<file path="config.mk">
export PLATFORM = asap7
export DESIGN_NAME = oam_dma_bus_ctrl
export DESIGN_NICKNAME = d
export VERILOG_FILES = /design/src/rtl/oam_dma_bus_ctrl.sv
export SDC_FILE = /design/constraint.sdc
export NUM_CORES = 1
export LEC_CHECK = 0
export ABC_AREA = 0
export BUFFER_PORTS_ARGS = -buffer_cell BUFx4_ASAP7_75t_R
export CAP_MARGIN = 10
export CORE_ASPECT_RATIO = 1.25
export CORE_MARGIN = 1
export CORE_UTILIZATION = 45
export CORNER = TC
export DETAILED_ROUTE_END_ITERATION = 8
export GPL_TIMING_DRIVEN = 0
export PLACE_DENSITY = 0.81
export SLEW_MARGIN = 10
export SYNTH_ARGS = -nofsm -noshare
export SYNTH_HDL_FRONTEND = slang
export SYNTH_SLANG_ARGS = --single-unit
export TNS_END_PERCENT = 1
</file>
<file path="constraint.sdc">
# times in ps, capacitances in fF
create_clock -name clk -period 570 [get_ports clk]
set_clock_uncertainty 20 [all_clocks]
set_input_delay 28.5 -clock clk [delete_from_list [all_inputs] [get_ports clk]]
set_output_delay 28.5 -clock clk [all_outputs]
set_load 0.5 [all_outputs]
</file>
<file path="src/rtl/oam_dma_bus_ctrl.sv">
// rtl/oam_dma_bus_ctrl.sv - OAM DMA engine and CPU/DMA system-bus arbiter.
// Define DMA_READBACK_EN to make reads of the DMA register return the last raw value written.
module oam_dma_bus_ctrl #(
  parameter int unsigned XFER_LEN     = 160,
  parameter logic [15:0] DMA_REG_ADDR = 16'hFF46
) (
  input  logic        clk,
  input  logic        rst,
  input  logic        cpu_req,
  input  logic        cpu_we,
  input  logic [15:0] cpu_addr,
  input  logic [7:0]  cpu_wdata,
  output logic [7:0]  cpu_rdata,
  output logic        cpu_blocked,
  output logic [15:0] bus_addr,
  output logic        bus_rd_en,
  output logic        bus_wr_en,
  output logic [7:0]  bus_wdata,
  input  logic [7:0]  bus_rdata,
  output logic        hram_en,
  output logic        hram_we,
  input  logic [7:0]  hram_rdata,
  output logic [7:0]  oam_addr,
  output logic [7:0]  oam_wdata,
  output logic        oam_wr_en,
  output logic        dma_active
);

  localparam logic [1:0] ST_IDLE  = 2'd0;
  localparam logic [1:0] ST_START = 2'd1;
  localparam logic [1:0] ST_XFER  = 2'd2;

  localparam logic [1:0] SRC_BUS  = 2'd0;
  localparam logic [1:0] SRC_HRAM = 2'd1;
  localparam logic [1:0] SRC_REG  = 2'd2;
  localparam logic [1:0] SRC_BLK  = 2'd3;

  localparam logic [7:0] LAST_IDX = 8'(XFER_LEN - 1);

  logic [1:0] state_q, state_d;
  logic [7:0] src_hi_q, src_hi_d;
  logic [7:0] idx_q, idx_d;
  logic [1:0] t_cnt_q, t_cnt_d;
  logic [7:0] byte_q, byte_d;
  logic [1:0] rsel_q, rsel_d;

  logic is_reg, is_hram, reg_wr, in_xfer, cpu_to_bus, dma_rd;

  assign is_reg     = (cpu_addr == DMA_REG_ADDR);
  assign is_hram    = (cpu_addr >= 16'hFF80) && (cpu_addr != 16'hFFFF);
  assign reg_wr     = cpu_req & cpu_we & is_reg;
  assign in_xfer    = (state_q == ST_XFER);
  // Register accesses are handled locally and never reach the external bus.
  assign cpu_to_bus = cpu_req & ~is_hram & ~is_reg & ~in_xfer;
  assign dma_rd     = in_xfer & (t_cnt_q == 2'd0);

  always_comb begin
    state_d  = state_q;
    src_hi_d = src_hi_q;
    idx_d    = idx_q;
    t_cnt_d  = t_cnt_q;
    byte_d   = byte_q;
    case (state_q)
      ST_START: begin
        t_cnt_d = t_cnt_q + 2'd1;
        if (t_cnt_q == 2'd3) state_d = ST_XFER;
      end
      ST_XFER: begin
        t_cnt_d = t_cnt_q + 2'd1;
        if (t_cnt_q == 2'd1) byte_d = bus_rdata;
        if (t_cnt_q == 2'd3) begin
          if (idx_q == LAST_IDX) begin
            state_d = ST_IDLE;
            idx_d   = 8'd0;
          end else begin
            idx_d = idx_q + 8'd1;
          end
        end
      end
      default: ;
    endcase
    // A register write restarts from any state; E0-FF sources alias down to C0-DF.
    if (reg_wr) begin
      src_hi_d = (cpu_wdata >= 8'hE0) ? (cpu_wdata - 8'h20) : cpu_wdata;
      idx_d    = 8'd0;
      t_cnt_d  = 2'd0;
      state_d  = ST_START;
    end
  end

  always_comb begin
    rsel_d = SRC_BLK;
    if (cpu_req && !cpu_we) begin
      if (is_hram)      rsel_d = SRC_HRAM;
      else if (is_reg)  rsel_d = SRC_REG;
      else if (in_xfer) rsel_d = SRC_BLK;
      else              rsel_d = SRC_BUS;
    end
  end

  always_ff @(posedge clk) begin
    if (rst) begin
      state_q  <= ST_IDLE;
      src_hi_q <= 8'd0;
      idx_q    <= 8'd0;
      t_cnt_q  <= 2'd0;
      byte_q   <= 8'd0;
      rsel_q   <= SRC_BLK;
    end else begin
      state_q  <= state_d;
      src_hi_q <= src_hi_d;
      idx_q    <= idx_d;
      t_cnt_q  <= t_cnt_d;
      byte_q   <= byte_d;
      rsel_q   <= rsel_d;
    end
  end

  logic [7:0] reg_rdata;
`ifdef DMA_READBACK_EN
  logic [7:0] raw_q;
  always_ff @(posedge clk) begin
    if (rst)         raw_q <= 8'd0;
    else if (reg_wr) raw_q <= cpu_wdata;
  end
  assign reg_rdata = raw_q;
`else
  assign reg_rdata = 8'hFF;
`endif

  always_comb begin
    case (rsel_q)
      SRC_BUS:  cpu_rdata = bus_rdata;
      SRC_HRAM: cpu_rdata = hram_rdata;
      SRC_REG:  cpu_rdata = reg_rdata;
      default:  cpu_rdata = 8'hFF;
    endcase
  end

  assign bus_addr    = dma_rd ? {src_hi_q, idx_q} : (cpu_to_bus ? cpu_addr : 16'h0000);
  assign bus_rd_en   = dma_rd | (cpu_to_bus & ~cpu_we);
  assign bus_wr_en   = cpu_to_bus & cpu_we;
  assign bus_wdata   = bus_wr_en ? cpu_wdata : 8'h00;
  assign cpu_blocked = cpu_req & in_xfer & ~is_hram & ~is_reg;
  assign hram_en     = cpu_req & is_hram;
  assign hram_we     = cpu_req & cpu_we & is_hram;
  assign oam_wr_en   = in_xfer & (t_cnt_q == 2'd3);
  assign oam_addr    = idx_q;
  assign oam_wdata   = byte_q;
  assign dma_active  = in_xfer;

endmodule

</file>
==> metrics.txt, run 1 <==
final number of hold-violating endpoints 0; total number of placement rows 32; core region area 60.2 µm²; CTS root buf BUFx2; Chip Width 9.03 µm; number of CTS-inserted buffers 5; number of global-route vias before repair 2722; library cell contributing the largest single delay on the critical path DFFHQNx1; worst reg2reg startpoint oam_addr[3]; post-CTS sizing 0; drt first pass iters 4; #FFs+latches synth 30; sequential-to-total area share from yosys stat 31.5%; primary flip-flop cell chosen by synthesis mapping DFFHQNx1; DR iter-0 viols 48; maximum clock rate 2.47 GHz; share of the cycle needed by the critical path after routing 71.0%; unrepaired setup endpoints after global routing no; number of routed nets with antenna violations 0; worst hold-check slack 3.77 ps; Die Footprint 97.4 µm²; Routed M4 length 67 µm; largest vdd supply drop 1010 µV; M3 routed wirelength 371 µm; final core utilization 68.5%; num ports 99; maximum fanout along the worst path 10; top area cells in the synthesized netlist DFFHQNx1, OA211x2, INVx1; unique cell type count in the Yosys netlist 28; hold-critical path depth 4; run status finished clean; number of fill cells in the layout 337; power density over the cells 3200 mW/mm²; Max clock buf depth 2; Hold EP src_hi_q[5]; Routed M2 length 239 µm; post-synthesis area per instance 0.115 µm²; sum of net half-perimeters after detailed placement 610 µm; maximum number of pins on one net before global-route repair 11; start-to-end type of the worst setup path flop to primary output; Routability Congestion 0.546; number of cell instances on the worst register-to-register path 4; sort of element at the start of the critical path flop; setup violation total in the final timing report 0; H-tree lvl count 2; transition time at the pin with the least slew margin 68.5 ps; delay of the slowest cell on the worst path 76 ps; ANT cells 0; wire length of the first global-routing pass 1.19 mm; Area growth, synth to finish 48.4%; R2R Setup Slk 284 ps; top-area cell type share of the netlist area 31.5%; number of max-cap violations 0; startpoint of the lowest-slack hold path rst; initial core utilization 46.2%; Max-slew headroom 78.6%; final max-slew violation count 0; fin crit period 405 ps; die height 10.8 µm; most used cells in the layout excluding fill and tap cells BUFx4, INVx1, DFFHQNx1; cell taking the most area after synthesis DFFHQNx1; Worst-Skew Late Latency 51 ps; routed via count divided by cell count 6.59; list of cells traversed by the critical path INVx1 > NAND2x1 > INVx2 > AND3x1 > BUFx2 > AO32x1 > BUFx4; Detailed Route WL 755 µm; postcts setup bufs 0; Residual DRC 0; register area 8.75 µm²; static leakage power 0.0435 µW; final-stage net count 401; combined area of all synthesized cells 27.8 µm²; clock-pin transition on the worst setup and hold timing paths 28 ps; total design power 132 µW; number of port buffers 98; critical path arrival 356 ps; Post-Synthesis Net Count 285; Post-synth ARST share 0%; sort of element at the end of the critical path primary output; class of the most critical hold timing path input port to flop; most common cell after layout, fill and taps aside BUFx4; Yosys warnings 1; number of hold buffers added after CTS 11; number of clock sinks 30; Required @ worst endpoint 522 ps; terminus of the critical flop-to-flop path oam_addr[7]; remaining global-route overflow 0; proportion of layout cells with a drive suffix above 1 50.1%; area of the multi-input gates 15.6 µm²; total routing usage reported by global routing 9.71%; wire length per cell 1.79 µm; Setup TNS 0 ps; Synth Instances 241; total via count after detailed routing 2775; TritonCTS clock tree done
[synthesized netlist by cell type (2+ instances only)]
cell       n
BUFx3      2
INVx1     50
OR2x2      4
OA21x2     4
AND4x1    13
OAI21x1    7
OA31x2     2
AO21x1     4
DFFHQNx1  30
AND3x1     7
AND2x2     6
OR3x1      5
NOR2x1     4
AO32x1    16
OR5x1      6
OR4x1     11
XNOR2x2    4
NAND2x1   21
OA211x2   25
BUFx2     12
[registers in the layout, summed over array words and instances, names as in the netlist]
| register | flops |
|---|---|
| oam_wdata | 8 |
| rsel_q | 2 |
| state_q | 2 |
| oam_addr | 8 |
| src_hi_q | 8 |
| t_cnt_q | 2 |
[metrics by stage]
step	cells	area [µm²]	setup WS, ps
floorplan	241	27.8	291
global placement	403	39.7	229
detailed placement	403	39.7	229
CTS	421	41.2	167
global route	421	41.2	147
finish	421	41.2	165
[area by class of cell]
class / instances / area share [%]
clock buffers: 7 / 1.87
inverters: 51 / 5.45
plain buffers: 15 / 2.90
flip-flops and latches: 30 / 21.2
well taps: 64 / 4.53
repair buffers: 109 / 26.2
multi-input cells: 145 / 37.8
[worst max-delay path, delay by kind of cell, from the launching register on]
family / cells / cell delay (ps)
buffers and inverters: 4 / 113
and+or+nand+nor: 2 / 78
AOI/OAI and AO/OA: 1 / 36
DFF: 1 / 76
[routing by layer]
| metal | global-route usage (%) | share of wire, % | vias up |
|---|---|---|---|
| M3 | 20.7 | 49 | 190 |
| M4 | 3.35 | 8.9 | 97 |
| M5 | 4.95 | 10 | 0 |
| M7 | 0 | 0 | - |
| M1 | - | - | 1090 |
| M2 | 18.4 | 32 | 1398 |
| M6 | 0 | 0 | 0 |
[cells by family after synthesis]
family | after synthesis | share of synthesized area [%]
xor+xnor | 5 | 2.89
flops | 30 | 31.5
compound gates | 60 | 25.6
simple gates | 80 | 27.7
buf+inv | 66 | 12.4
[worst max path at each step]
stage,cells past startpoint,end,slack (ps),start
2_1_floorplan,6,bus_addr[10],291,state_q[1]
3_3_place_gp,7,bus_addr[3],229,state_q[1]
3_5_place_dp,7,bus_addr[6],229,state_q[1]
4_1_cts,7,bus_addr[6],167,state_q[1]
5_1_grt,7,bus_addr[6],147,state_q[1]
6_report,7,bus_addr[6],165,state_q[1]
[power by group]
part	leakage (µW)	total [µW]	internal (µW)	switching [µW]
sequential	0.00656	62.1	61.9	0.156
clock	0.000955	44.4	23.5	20.9
combinational	0.0360	25.3	16.3	9.02
(Power assumes the default switching activity.)
==> inputs of run 2 (changes only) <==
ABC_AREA = 1   (was 0)
PLACE_DENSITY = 0.79   (was 0.81)
clock period = 415 ps   (was 570 ps; I/O delays follow)
==> run 2 against run 1 <==
Against the previous run: clock-buffer cell count grew 1; first-iteration DRC count down 60%; die area rose by 8.2%; sequential share of layout area is 1.7 points lower; sequential power up 37%; utilization is essentially flat; register-to-register slack lost 150 ps; global-route usage fell by 0.84 points; clock power increased by 32%; combinational power is 63% higher; synthesized cell count rose by 9.1%.
==> metrics.txt, run 2 <==
run status finished clean; most common cell after layout, fill and taps aside BUFx4; Worst-Skew Late Latency 51 ps; Max-slew headroom 71.5%; maximum number of pins on one net before global-route repair 11; sum of net half-perimeters after detailed placement 604 µm; total via count after detailed routing 2675; Post-synth ARST share 0%; number of hold buffers added after CTS 18; DR iter-0 viols 19; post-synthesis area per instance 0.117 µm²; core region area 65.4 µm²; final-stage net count 432; maximum clock rate 2.84 GHz; Yosys warnings 1; unique cell type count in the Yosys netlist 31; R2R Setup Slk 138 ps; clock-pin transition on the worst setup and hold timing paths 29 ps; H-tree lvl count 2; total placed instance area 42.6 µm²; number of global-route vias before repair 2710; total routing usage reported by global routing 8.87%; M3 routed wirelength 359 µm; postcts setup bufs 0; Routed M2 length 262 µm; Max clock buf depth 2; Die Footprint 105 µm²; terminus of the critical flop-to-flop path oam_addr[6]; die height 11.2 µm; top area cells in the synthesized netlist DFFHQNx1, OAI21x1, NAND2x1; Post-Synthesis Net Count 307; Area growth, synth to finish 46.1%; static leakage power 0.0445 µW; number of fill cells in the layout 373; wire length of the first global-routing pass 1.20 mm; number of port buffers 98; worst reg2reg startpoint state_q[0]; start-to-end type of the worst setup path flop to primary output; primary flip-flop cell chosen by synthesis mapping DFFHQNx1; wire length per cell 1.62 µm; ANT cells 0; Required @ worst endpoint 374 ps; most common cell in the netlist INVx1; class of the most critical hold timing path input port to flop; post-CTS sizing 0; maximum fanout along the worst path 10; number of CTS-inserted buffers 5; drt first pass iters 4; number of clock sinks 30; topmost layer with routed signal wires M5; remaining global-route overflow 0; cell taking the most area after synthesis DFFHQNx1; share of the cycle needed by the critical path after routing 84.7%; total number of placement rows 33; end of the critical path bus_addr[2]; setup violation total in the final timing report 0; #FFs+latches synth 30; number of cell instances on the worst register-to-register path 8; transition time at the pin with the least slew margin 91.3 ps; sort of element at the end of the critical path primary output; power density over the cells 4130 mW/mm²; combined area of all synthesized cells 30.7 µm²; unrepaired setup endpoints after global routing no; Chip Width 9.38 µm; Setup TNS 0 ps; final max-slew violation count 0; Detailed Route WL 737 µm; most instantiated cells after synthesis INVx1, DFFHQNx1, NAND2x1; proportion of layout cells with a drive suffix above 1 47.0%; initial core utilization 46.9%; Routed M4 length 72 µm; final standard cell area without fillers 44.8 µm²; TritonCTS clock tree done; CTS root buf BUFx2; fin crit period 352 ps; routed via count divided by cell count 5.88; top-area cell type share of the netlist area 28.5%; sequential-to-total area share from yosys stat 28.5%; sort of element at the start of the critical path flop; startpoint of the most critical setup path state_q[0]; number of max-cap violations 0; Residual DRC 0; Synth Instances 263; critical path arrival 311 ps; Routability Congestion 0.549; most used cells in the layout excluding fill and tap cells BUFx4, INVx1, BUFx2, DFFHQNx1, NAND2x1; num ports 99; number of routed nets with antenna violations 0; final number of hold-violating endpoints 0; largest vdd supply drop 1230 µV
==> run 2: stage by stage <==
step | cells | total power (µW) | setup WS (ps) | hold WS (ps) | util (%)
floorplan | 263 | 104 | 155 | -4.54 | -
global placement | 427 | 127 | 122 | 22.8 | 65.1
detailed placement | 427 | 127 | 120 | 24.0 | 65.1
CTS | 453 | 186 | 63.0 | 0.0609 | 68.2
global route | 455 | 191 | 48.5 | 3.19 | 68.5
finish | 455 | 185 | 63.3 | 5.94 | 68.5
==> run 2: worst min path at each step <==
stage,start,end,slack (ps),depth (start not counted)
after global routing,bus_rdata[6],oam_wdata[6],3,3
after detailed placement,rst,state_q[0],24,2
after floorplan,rst,state_q[0],-5,1
final,cpu_we,rsel_q[1],6,4
after global placement,rst,state_q[0],23,2
after CTS,rst,src_hi_q[5],0.06,4
==> run 2: cell type report <==
| class | instances | area (µm²) | area share [%] |
|---|---|---|---|
| well taps | 66 | 1.92 | 4.30 |
| clock buffers | 8 | 0.758 | 1.69 |
| flip-flops and latches | 30 | 8.75 | 19.5 |
| plain buffers | 7 | 0.758 | 1.69 |
| multi-input cells | 166 | 18.3 | 40.9 |
| repair buffers | 118 | 11.5 | 25.6 |
| inverters | 60 | 2.81 | 6.28 |
==> run 2: cells by family after synthesis <==
family | synth area share (%)
AND/OR/NAND/NOR | 35.7
buffers and inverters | 11.7
AO/OA/AOI/OAI | 23.6
flip-flops | 28.5
XOR/XNOR | 0.523
==> run 2: worst max-delay path: stages (launching register included) <==
cell	delay (ps)
DFFHQNx1	68
INVx2	18
NOR2x2	30
NOR2x2	31
NAND2x2	39
BUFx12f	30
OAI21x1	11
BUFx4	26
==> run 2: power breakdown <==
part / internal, µW / leakage [µW] / switching (µW)
Clock: 29.0 / 0.000853 / 29.9
Combinational: 23.8 / 0.0371 / 17.4
Sequential: 85.1 / 0.00656 / 0.182
Total: 138 / 0.0445 / 47.4
==> run 2: layer usage <==
| metal | GRT usage [%] | vias up |
|---|---|---|
| M2 | 17.6 | 1338 |
| M7 | 0 | - |
| M6 | 0 | 0 |
| M5 | 3.56 | 0 |
| M1 | - | 1105 |
| M3 | 18.2 | 175 |
| M4 | 3.81 | 57 |
==> inputs of run 3 (changes only) <==
clock period = 350 ps   (was 415 ps; I/O delays follow)
==> run 3 against run 2 <==
Against the previous run: clock power is 20% higher; via count is 0.45% higher; critical path depth stayed put; largest power group unchanged; non-clock buffer count is 4 higher; largest cell class unchanged; critical path type unchanged; sequential cell count stayed put; highest routed layer unchanged.
==> metrics.txt, run 3 (same netlist as run 2, synthesis figures left out) <==
proportion of layout cells with a drive suffix above 1 47.6%; class of the most critical hold timing path input port to flop; Area growth, synth to finish 47.4%; Chip Width 9.38 µm; hold-critical path depth 4; num ports 99; post-placement setup slack 61.5 ps; number of cell instances on the worst register-to-register path 8; Max-slew headroom 72.1%; total number of placement rows 33; list of cells traversed by the critical path INVx2 > NOR2x2 > NOR2x2 > NAND2x2 > BUFx3 > OAI21x1 > BUFx4; share of the cycle needed by the critical path after routing 96.3%; Die Footprint 105 µm²; number of routed nets with antenna violations 0; number of clock sinks 30; final-stage net count 436; total via count after detailed routing 2687; most used cells in the layout excluding fill and tap cells BUFx4, INVx1, BUFx2; final number of hold-violating endpoints 0; TritonCTS clock tree done; drt first pass iters 3; R2R Setup Slk 70 ps; library cell contributing the largest single delay on the critical path DFFHQNx1; Setup TNS 0 ps; maximum clock rate 2.97 GHz; final standard cell area without fillers 45.2 µm²; CTS root buf BUFx2; total design power 221 µW; ANT cells 0; sort of element at the end of the critical path primary output; wire length per cell 1.60 µm; terminus of the critical flop-to-flop path oam_addr[6]; M3 routed wirelength 359 µm; total routing usage reported by global routing 8.90%; worst reg2reg startpoint state_q[0]; Routed M2 length 260 µm; critical path arrival 299 ps; setup slack after layout 13.1 ps; Max clock buf depth 2; final core utilization 69.1%; die height 11.2 µm; total placed instance area 42.6 µm²; number of port buffers 98; CP dominant cell by count NOR2x2; maximum fanout along the worst path 9; static leakage power 0.0450 µW; Required @ worst endpoint 313 ps; number of global-route vias before repair 2727; fin crit period 337 ps; start-to-end type of the worst setup path flop to primary output; DR iter-0 viols 28; sum of net half-perimeters after detailed placement 604 µm; Hold EP rsel_q[1]; Worst-Skew Late Latency 51 ps; core region area 65.4 µm²; most common cell after layout, fill and taps aside BUFx4; run status finished clean; buffers and inverters on the worst path 3; startpoint of the lowest-slack hold path cpu_we; transition time at the pin with the least slew margin 89.1 ps; initial core utilization 46.9%; remaining global-route overflow 0; Detailed Route WL 736 µm; wire length of the first global-routing pass 1.20 mm; Residual DRC 0; power density over the cells 4900 mW/mm²; delay of the slowest cell on the worst path 68 ps; number of max-cap violations 0; routed via count divided by cell count 5.85; H-tree lvl count 2; final max-slew violation count 0; clock-pin transition on the worst setup and hold timing paths 31 ps; maximum number of pins on one net before global-route repair 11; sort of element at the start of the critical path flop; top cell family by delay on the critical path simple AND/OR/NAND/NOR gates; setup violation total in the final timing report 0; largest vdd supply drop 1500 µV; Routability Congestion 0.549; number of CTS-inserted buffers 5; Routed M4 length 72 µm
run 3: changes by cell type in the layout (fill, tap and decap cells not counted):
cell,change
BUFx3,+2
BUFx4f,+1
INVx3,-1
INVx4,+1
BUFx2,+1
run 3: metrics by stage:
step / instances / hold slack [ps]
after detailed placement: 427 / 20.7
after global routing: 459 / 0.370
after CTS: 455 / 1.96
final: 459 / 2.52
after floorplan: 263 / -7.79
after global placement: 427 / 19.6
run 3: area by class of cell:
type | instances | area [µm²]
fillers | 372 | 20.3
multi-input cells | 166 | 18.3
repair buffers | 122 | 11.8
flip-flops and latches | 30 | 8.75
inverters | 60 | 2.83
well taps | 66 | 1.92
plain buffers | 7 | 0.787
clock buffers | 8 | 0.758
run 3: worst max path at each step:
stage                startpoint     endpoint  depth (start not counted)
finish               state_q[0]  bus_addr[0]                          7
global route         state_q[0]  bus_addr[0]                          7
CTS                  state_q[0]  bus_addr[4]                          7
detailed placement  cpu_addr[3]  bus_addr[3]                         11
global placement    cpu_addr[3]  bus_addr[4]                         11
floorplan            state_q[0]  oam_addr[6]                          8
run 3: worst min-delay path, stage by stage:
cell and delay (ps):
BUFx4 26, INVx1 9, AND3x1 28, OAI21x1 9
run 3: repair_timing:
| action | 4_1_cts | 5_1_grt |
|---|---|---|
| endpoints found under the hold margin | 16 | 1 |
| setup endpoints to repair | 0 | 14 |
| resized for setup | 0 | 2 |
| hold buffers | 20 | 1 |
| setup buffers | 0 | 3 |
run 3: where the power goes:
part	internal [µW]	switching [µW]	total, µW
clock network	34.3	36.1	70.4
logic	29.0	20.8	49.8
registers	101	0.216	101
run 3: per-layer routing:
| metal | track usage (%) | part of all wire, % |
|---|---|---|
| M2 | 17.5 | 35 |
| M3 | 18.3 | 49 |
| M4 | 3.96 | 9.8 |
| M5 | 3.56 | 5.7 |
| M6 | 0 | 0 |
| M7 | 0 | 0 |
